File: config.mk
export PLATFORM = ihp-sg13g2
export DESIGN_NAME = universal_shift_reg
export DESIGN_NICKNAME = d
export VERILOG_FILES = /design/src/rtl/universal_shift_reg.sv
export SDC_FILE = /design/constraint.sdc
export NUM_CORES = 1
export LEC_CHECK = 0
export BUFFER_PORTS_ARGS = -buffer_cell sg13g2_buf_2
export CAP_MARGIN = 20
export CORE_AREA = 20 20 83 86
export DETAILED_ROUTE_END_ITERATION = 10
export DIE_AREA = 0 0 103 106
export PLACE_DENSITY = 0.62
export SYNTH_ARGS = -nofsm -noshare
export SYNTH_HDL_FRONTEND = slang
export SYNTH_SLANG_ARGS = --single-unit
File: constraint.sdc
create_clock -name clk -period 1.07 [get_ports clk]
set_input_delay 0 -clock clk [delete_from_list [all_inputs] [get_ports clk]]
set_output_delay 0 -clock clk [all_outputs]
set_load 0.01 [all_outputs]
File: src/rtl/universal_shift_reg.sv
// universal_shift_reg: mode-selected shift/rotate/load register with an MSB-first serial transmit sequence
module universal_shift_reg #(
    parameter int               WIDTH     = 8,
    parameter logic [WIDTH-1:0] RESET_VAL = '0
) (
    input  logic             clk,
    input  logic             rst,
    input  logic             en,
    input  logic [2:0]       mode,
    input  logic [WIDTH-1:0] parallel_in,
    input  logic             serial_in_lsb,
    input  logic             serial_in_msb,
    input  logic             start,
    output logic [WIDTH-1:0] parallel_out,
    output logic             serial_out_msb,
    output logic             serial_out_lsb,
    output logic             busy,
    output logic             done
);
    localparam int CW = $clog2(WIDTH);
    typedef enum logic {IDLE, SHIFT} state_t;
    state_t           state_q, state_d;
    logic [WIDTH-1:0] q_q, q_d, mode_val;
    logic [CW-1:0]    cnt_q, cnt_d;
    logic             done_q, done_d;
    always_comb begin
        mode_val = mode == 3'b001 ? {q_q[WIDTH-2:0], serial_in_lsb} :
                   mode == 3'b010 ? {serial_in_msb, q_q[WIDTH-1:1]} :
                   mode == 3'b011 ? parallel_in :
                   mode == 3'b100 ? {q_q[WIDTH-2:0], q_q[WIDTH-1]} :
                   mode == 3'b101 ? {q_q[0], q_q[WIDTH-1:1]} :
                   mode == 3'b110 ? '0 : q_q;
        state_d = state_q;
        q_d     = q_q;
        cnt_d   = cnt_q;
        done_d  = 1'b0;
        if (state_q == IDLE) begin
            if (start) begin
                q_d     = parallel_in;
                cnt_d   = CW'(WIDTH - 1);
                state_d = SHIFT;
            end else if (en) begin
                q_d = mode_val;
            end
        end else if (en) begin
            if (cnt_q != '0) begin
                q_d   = {q_q[WIDTH-2:0], serial_in_lsb};
                cnt_d = cnt_q - 1'b1;
            end else begin
                state_d = IDLE;
                done_d  = 1'b1;
            end
        end
    end
    always_ff @(posedge clk or negedge rst) begin
        if (!rst) begin
            state_q <= IDLE;
            q_q     <= RESET_VAL;
            cnt_q   <= '0;
            done_q  <= 1'b0;
        end else begin
            state_q <= state_d;
            q_q     <= q_d;
            cnt_q   <= cnt_d;
            done_q  <= done_d;
        end
    end
    assign parallel_out   = q_q;
    assign serial_out_msb = q_q[WIDTH-1];
    assign serial_out_lsb = q_q[0];
    assign busy           = state_q == SHIFT;
    assign done           = done_q;
endmodule
==> results of run 1 <==
## registers in the layout (all words and copies together), names as in the netlist
signal        count
cnt_q             3
parallel_out      8
busy              1
done              1
## synthesized netlist by cell type (all sizes together)
library cell,count
dfrbpq,13
o21ai,13
nand2,11
a221oi,9
nor2b,9
inv,7
nor2,7
a21oi,5
buf,5
nor3,4
a22oi,3
nand2b,2
a21o,1
and2,1
and3,1
nand3,1
nand3b,1
xor2,1
## through the flow
stage	std cells	hold WS (ns)	total power [mW]	setup slack (ns)	cell area (um2)
after global placement	123	0.226	1.78	0.109	1680
final	127	0.0514	1.93	0.114	1720
after floorplan	94	0.0970	1.61	0.202	1510
after global routing	127	0.0349	2.06	0.000933	1720
after detailed placement	123	0.227	1.80	0.0899	1680
after CTS	127	0.0465	1.94	0.0675	1720
## layer usage
| metal | vias up | part of all wire, % |
|---|---|---|
| Metal2 | 296 | 54 |
| Metal5 | - | 0 |
| Metal1 | 410 | - |
| Metal3 | 10 | 45 |
| Metal4 | 0 | 0.97 |
## layout make-up
type                    count  area, um2  share of cell area [%]
flip-flops and latches     13        637                    37.0
clock buffers               3       27.2                    1.58
inverters                   7       39.9                    2.32
clock inverters             1       5.44                   0.316
repair buffers             34        301                    17.5
multi-input cells          69        709                    41.2
## what timing repair did
item	CTS	global route
hold buffers	0	0
setup buffers	0	0
resized for setup	0	2
endpoints found under the setup margin	0	7
## worst max-delay path: stages, from the launching register on
cell and delay (ns):
dfrbpq_1 0.22, nor3_1 0.12, nor2_1 0.07, o21ai_1 0.15, buf_2 0.17, nand2_1 0.07
o21ai_1 0.04
## cell families after synthesis
logic type	share of synthesized area [%]
and+or+nand+nor	22.5
AOI/OAI and AO/OA	23.6
DFF	42.3
buffers and inverters	10.6
xor gates and xnor gates	0.964
## power by group
group / internal, mW / switching [mW] / total, mW
combinational: 0.322 / 0.371 / 0.693
clock: 0.0590 / 0.0883 / 0.147
sequential: 0.948 / 0.137 / 1.08
## worst paths after layout
check	to	cells after the start
setup / recovery	parallel_out[7]	6
hold / removal	parallel_out[3]	1
setup reg to reg	parallel_out[7]	6
hold reg to reg	parallel_out[1]	2
max in group asynchronous	cnt_q[0]	2
min in group clk	parallel_out[0]	3
==> summary.txt, run 1 <==
Run status
  • Status: finished clean

Yosys
  • Syn Inst Count: 94
  • Net count after synthesis: 111
  • Top cell type's share of synthesized area: 42.3%
  • Leading area contributor after synthesis: dfrbpq_1
  • Synth Cell Area: 0.00151 mm2
  • Post-synthesis average cell area: 16.0 um2
  • Top cells by area, synth: dfrbpq_1 (42%), a221oi_1 (8.7%), o21ai_1 (7.8%), buf_16 (6.0%), nand2_1 (4.3%)
  • Synth warn: 1
  • #FFs+latches synth: 13
  • Post-synth cell types: 26
  • Register area share after synthesis: 42.3%

Routing
  • Final wirelength: 3000 um
  • # DRC: 0
  • Drt wl/cell: 23.6 um
  • ANT nets after route: 0
  • Initial DRT Pass Iterations: 4
  • DRT iter0 DRCs: 29
  • Via/cell ratio: 5.64
  • Via count of the routed design: 716
  • Wl on Metal2: 1610 um
  • WL Metal4: 29 um
  • DR WL Metal3: 1360 um

GRT
  • Total Routing Usage GR: 3.94%
  • Grt Metal2 use: 9.61%
  • Metal3 Use GR: 6.58%
  • Vias in the first global route: 745
  • GRT Max-Usage Layer: Metal2
  • Largest net degree at the start of global routing: 9
  • Grt ovf: 0
  • Initial antenna violation count: 0
  • First-pass GRT wire length: 4720 um
  • GR Util Metal4: 0%

Worst hold path
  • Hold Crit Class: in -> async

Clocking
  • Clock Root Buffer: buf_2
  • TritonCTS clock tree: done
  • TritonCTS buffer count: 3
  • Clk sink count: 13
  • CTS clk-pin slew, worst paths: 0.07 ns
  • H-tree depth: 1
  • Skew-Pair Late Insertion Delay: 0.16 ns
  • Max clock buf depth: 2

Floorplanning
  • CORE AREA: 0.00377 mm2
  • Die area: 0.0109 mm2
  • Site row count: 16
  • N_taps: 0
  • Die width: 103 um
  • Initial Util: 39.9%
  • Die height: 106 um
  • # IOs: 29

Cells and area
  • Fin nets: 145
  • Most frequent cells in the layout: buf_2 (33), o21ai_1 (13), dfrbpq_1 (13), a221oi_1 (9), nand2_1 (9)
  • Area delta synth->final: 14.2%
  • Filler cells: 244
  • Diodes inserted: 0
  • Most common cell after layout, fill and taps aside: buf_2
  • Post-layout util: 45.6%
  • Share of layout cells above drive strength 1: 34.6%

Worst setup path
  • Crit Path Class: reg -> reg
  • Worst Path Required: 1.11 ns
  • Critical Path AT: 1.00 ns
  • Slack of the worst reg-to-reg path: 0.11 ns
  • Critical R2R Launch: cnt_q[1]
  • Max FO, Critical Path: 8
  • Crit start category: flip-flop
  • Crit path capture type: flip-flop
  • Setup crit start: cnt_q[1]

STA
  • Final clock period utilization by the worst path: 89.4%
  • Max-fanout violation count: 0
  • Max frequency: 1.05 GHz
  • Slew Viols, Final: 0
  • Post-route minimum period: 0.956 ns
  • Post-Route Skew: 0.000905 ns
  • RSZ-0062 raised after global routing: false
  • Setup violators final: 0
  • Worst slew margin: 91.7%
  • Final Hold Viols: 0
  • Worst-margin pin slew: 0.208 ns
  • Sum Neg Setup Slack: 0 ns

Job
  • Max Cap Viol: 0

Placed design
  • Placer Congestion: 0.510
  • IO Port Bufs: 28
  • Hpwl dp: 2470 um

Pwr
  • PD cells: 1120 mW/mm2
  • Static Leak: 134 nW
  • Maximum vdd drop: 9.02 mV
(Power assumes the default switching activity.)
==> inputs of run 2 (changes only) <==
- RECOVER_POWER: default -> 100
==> run 2 against run 1 <==
Compared with the run above:
- via count is 0.70% higher
- register-to-register slack hardly changed
- first-iteration DRC count is 41% higher
- critical endpoint is now parallel_out[2]
==> summary.txt, run 2 (synthesis results as in run 1) <==
Run status
  • Status: finished clean

GRT
  • Initial antenna violation count: 0
  • Grt ovf: 0
  • Total Routing Usage GR: 3.94%
  • Vias in the first global route: 745
  • First-pass GRT wire length: 4720 um
  • Largest net degree at the start of global routing: 9

Pwr
  • PD cells: 1110 mW/mm2
  • Maximum vdd drop: 8.93 mV
  • Static Leak: 134 nW

Placed design
  • Placer Congestion: 0.510
  • Setup WS pre-CTS: 0.0899 ns
  • IO Port Bufs: 28
  • Hpwl dp: 2470 um

Worst setup path
  • Reg2Reg Depth: 5
  • Crit start category: flip-flop
  • Critical R2R Launch: busy
  • Worst Path Required: 1.11 ns
  • Crit path capture type: flip-flop
  • Critical Path AT: 1.00 ns
  • Reg-to-reg endpoint: parallel_out[2]
  • Max FO, Critical Path: 7
  • Slack of the worst reg-to-reg path: 0.11 ns
  • Crit Path Class: reg -> reg

Floorplanning
  • CORE AREA: 0.00377 mm2
  • Die height: 106 um
  • N_taps: 0
  • Die area: 0.0109 mm2
  • Die width: 103 um
  • Site row count: 16
  • # IOs: 29
  • Initial Util: 39.9%

Cells and area
  • Share of layout cells above drive strength 1: 24.4%
  • Filler cells: 251
  • Multi-input gate area: 706 um2
  • Max reg flops: 8
  • Most frequent cells in the layout: buf_2 (21), buf_1 (16), o21ai_1 (13), dfrbpq_1 (13), nand2_1 (10)
  • Post-layout util: 44.9%
  • Diodes inserted: 0
  • Area delta synth->final: 12.5%
  • Most common cell after layout, fill and taps aside: buf_2
  • Storage cell area: 637 um2
  • Fin nets: 145

Worst hold path
  • Hold path cells: 3
  • Hold Crit Class: in -> reg
  • Hold EP: parallel_out[0]
  • Hold Crit Start: parallel_in[0]

STA
  • Worst slew margin: 91.7%
  • Final clock period utilization by the worst path: 89.9%
  • Final worst-path setup slack: 0.108 ns
  • Max-fanout violation count: 0
  • RSZ-0062 raised after global routing: false
  • Post-Route Skew: 0.00130 ns
  • Sum Neg Setup Slack: 0 ns
  • Slew Viols, Final: 0
  • Final Hold Viols: 0
  • Worst-margin pin slew: 0.209 ns
  • Setup violators final: 0
  • Max frequency: 1.04 GHz
  • Post-route minimum period: 0.962 ns

Clocking
  • Max clock buf depth: 2
  • TritonCTS clock tree: done
  • Skew-Pair Late Insertion Delay: 0.16 ns
  • Post-CTS Hold Buffers: 0
  • H-tree depth: 1
  • CTS clk-pin slew, worst paths: 0.07 ns
  • Clk sink count: 13
  • Clock Root Buffer: buf_2
  • TritonCTS buffer count: 3
  • Post-CTS Setup Inserts: 0
  • Post-CTS sizing: 0

Routing
  • ANT nets after route: 0
  • Drt wl/cell: 23.4 um
  • Via count of the routed design: 721
  • Final wirelength: 2980 um
  • # DRC: 0
  • Via/cell ratio: 5.68
  • DRT iter0 DRCs: 41
  • Initial DRT Pass Iterations: 4

Job
  • Max Cap Viol: 0
run 2: cell types whose count changed in the layout (fill, tap and decap cells not counted):
cell / change
buf_2: -12
buf_1: +12
nand2_2: -1
nand2_1: +1
run 2: how the worst max path moves through the flow:
| stage | start | to | slack, ns | cells past startpoint |
|---|---|---|---|---|
| final | busy | parallel_out[2] | 0.11 | 5 |
| after CTS | cnt_q[1] | parallel_out[6] | 0.07 | 6 |
| after global placement | cnt_q[1] | parallel_out[7] | 0.11 | 6 |
| after global routing | busy | parallel_out[5] | 0.006 | 5 |
| after detailed placement | cnt_q[1] | parallel_out[4] | 0.09 | 6 |
| after floorplan | busy | parallel_out[4] | 0.20 | 7 |
run 2: critical path, cell delays in order (launching register included):
cell      delay [ns]
dfrbpq_1        0.26
inv_1           0.09
nand2_1         0.10
a21oi_2         0.17
a221oi_1        0.12
o21ai_1         0.10
run 2: layout make-up:
class / instances / share of cell area [%]
multi-input combinational: 69 / 41.6
timing repair buffer: 34 / 16.5
sequential: 13 / 37.6
clock inverter: 1 / 0.321
clock buffer: 3 / 1.61
inverter: 7 / 2.36
run 2: power breakdown:
group	total [mW]	internal [mW]	switching, mW
logic	0.659	0.288	0.371
clock network	0.147	0.0590	0.0881
registers	1.08	0.947	0.133
run 2: per-stage QoR:
step	std cells	total power, mW	hold WS [ns]	instance area (um2)
after global routing	127	2.02	0.0405	1690
after global placement	123	1.78	0.226	1680
final	127	1.89	0.0627	1690
after CTS	127	1.94	0.0465	1720
after detailed placement	123	1.80	0.227	1680
after floorplan	94	1.61	0.0970	1510
run 2: layer usage:
metal	up-vias	track usage, %	share of wire, %	wire length [um]
Metal2	297	9.61	53	1580
Metal3	13	6.58	46	1360
Metal1	411	-	-	-
Metal4	0	0	1.4	42
Metal5	-	0	0	0
==> inputs of run 3 (changes only) <==
- PLACE_DENSITY: 0.62 -> 0.69
==> run 3 against run 2 <==
Compared with the run above:
- global-route usage up 0.44 points
- first-iteration DRC count up 7.3%
- register-to-register slack about the same
- highest routed layer is now Metal5
- maximum frequency up 0.15%
==> summary.txt, run 3 (synthesis results as in run 1) <==
Worst setup path
  • Crit start category: flip-flop
  • Max FO, Critical Path: 7
  • Worst Path Required: 1.13 ns
  • Critical Path AT: 1.02 ns
  • Crit path capture type: flip-flop
  • Crit Path Class: reg -> reg

Clocking
  • Post-CTS Hold Buffers: 0
  • H-tree depth: 1
  • CTS clk-pin slew, worst paths: 0.08 ns
  • Max clock buf depth: 2
  • TritonCTS buffer count: 3
  • Skew-Pair Late Insertion Delay: 0.18 ns
  • Clock Root Buffer: buf_2
  • Post-CTS sizing: 0
  • TritonCTS clock tree: done
  • Clk sink count: 13
  • Post-CTS Setup Inserts: 0

GRT
  • Grt ovf: 0
  • Initial antenna violation count: 0
  • First-pass GRT wire length: 5210 um
  • Vias in the first global route: 840
  • Largest net degree at the start of global routing: 9
  • Total Routing Usage GR: 4.38%

STA
  • Final clock period utilization by the worst path: 89.8%
  • Sum Neg Setup Slack: 0 ns
  • Post-Route Skew: 0.0115 ns
  • Max-fanout violation count: 0
  • Setup violators final: 0
  • Slew Viols, Final: 0
  • Worst-margin pin slew: 0.230 ns
  • RSZ-0062 raised after global routing: false
  • Final Hold Viols: 0
  • Max frequency: 1.04 GHz
  • Worst slew margin: 90.8%
  • Post-route minimum period: 0.961 ns
  • Final worst-path setup slack: 0.109 ns

Routing
  • Via count of the routed design: 786
  • DRT iter0 DRCs: 44
  • Via/cell ratio: 6.19
  • Drt wl/cell: 24.8 um
  • Initial DRT Pass Iterations: 4
  • ANT nets after route: 0
  • Final wirelength: 3150 um
  • # DRC: 0

Cells and area
  • Area delta synth->final: 13.0%
  • Most common cell after layout, fill and taps aside: buf_2
  • Share of layout cells above drive strength 1: 24.4%
  • Filler cells: 247
  • Most frequent cells in the layout: buf_2 (19), buf_1 (17), o21ai_1 (13), dfrbpq_1 (13)
  • Finished Cell Area: 0.00170 mm2
  • Diodes inserted: 0
  • Post-layout util: 45.1%
  • Max reg flops: 8
  • Fin nets: 145

Placed design
  • IO Port Bufs: 28
  • Setup WS pre-CTS: 0.0749 ns
  • Placed cell area: 0.00168 mm2
  • Placer Congestion: 0.528
  • Hpwl dp: 2560 um

Job
  • Max Cap Viol: 0

Floorplanning
  • Die width: 103 um
  • Site row count: 16
  • Initial Util: 39.9%
  • Die height: 106 um
  • N_taps: 0
  • # IOs: 29
  • Die area: 0.0109 mm2
  • CORE AREA: 0.00377 mm2

Pwr
  • Static Leak: 134 nW
  • PD cells: 1130 mW/mm2
  • Maximum vdd drop: 7.08 mV

Run status
  • Status: finished clean

Worst hold path
  • Hold Crit Class: in -> reg
[run 3: worst paths after layout]
kind | depth (start not counted) | end | startpoint | slack (ns)
setup / recovery | 6 | parallel_out[0] | cnt_q[1] | 0.11
hold / removal | 3 | parallel_out[0] | parallel_in[0] | 0.05
setup reg to reg | 6 | parallel_out[0] | cnt_q[1] | 0.11
hold reg to reg | 2 | parallel_out[6] | parallel_out[6] | 0.32
max in group asynchronous | 2 | done | rst | 0.65
min in group asynchronous | 1 | parallel_out[4] | rst | 0.11
[run 3: cell type report]
cell class	instances	area [um2]	area share, %
multi-input combinational	69	709	41.7
sequential	13	637	37.4
timing repair buffer	34	283	16.6
inverter	7	39.9	2.35
clock buffer	3	27.2	1.60
clock inverter	1	5.44	0.320
[run 3: per-layer routing]
layer | vias up | wire (um) | global-route usage (%)
Metal4 | 2 | 39 | 0.0920
Metal5 | - | 2 | 0
Metal2 | 354 | 1540 | 9.84
Metal1 | 407 | - | -
Metal3 | 23 | 1570 | 7.87
[run 3: report_power, final]
| group | internal [mW] | total (mW) | switching (mW) |
|---|---|---|---|
| clock network | 0.0594 | 0.162 | 0.102 |
| logic | 0.296 | 0.676 | 0.380 |
| registers | 0.946 | 1.08 | 0.136 |
| total | 1.30 | 1.92 | 0.618 |
[run 3: critical path: stages (launching register included)]
cell,delay [ns]
dfrbpq_1,0.22
nor3_1,0.12
nor2_1,0.06
o21ai_1,0.16
buf_4,0.16
a221oi_1,0.05
a22oi_1,0.08
[run 3: through the flow]
| step | std cells | power (mW) | hold WS [ns] |
|---|---|---|---|
| 4_1_cts | 127 | 1.95 | 0.0424 |
| 5_1_grt | 127 | 2.06 | 0.0576 |
| 3_3_place_gp | 123 | 1.78 | 0.231 |
| 2_1_floorplan | 94 | 1.61 | 0.0970 |
| 6_report | 127 | 1.92 | 0.0530 |
| 3_5_place_dp | 123 | 1.80 | 0.230 |
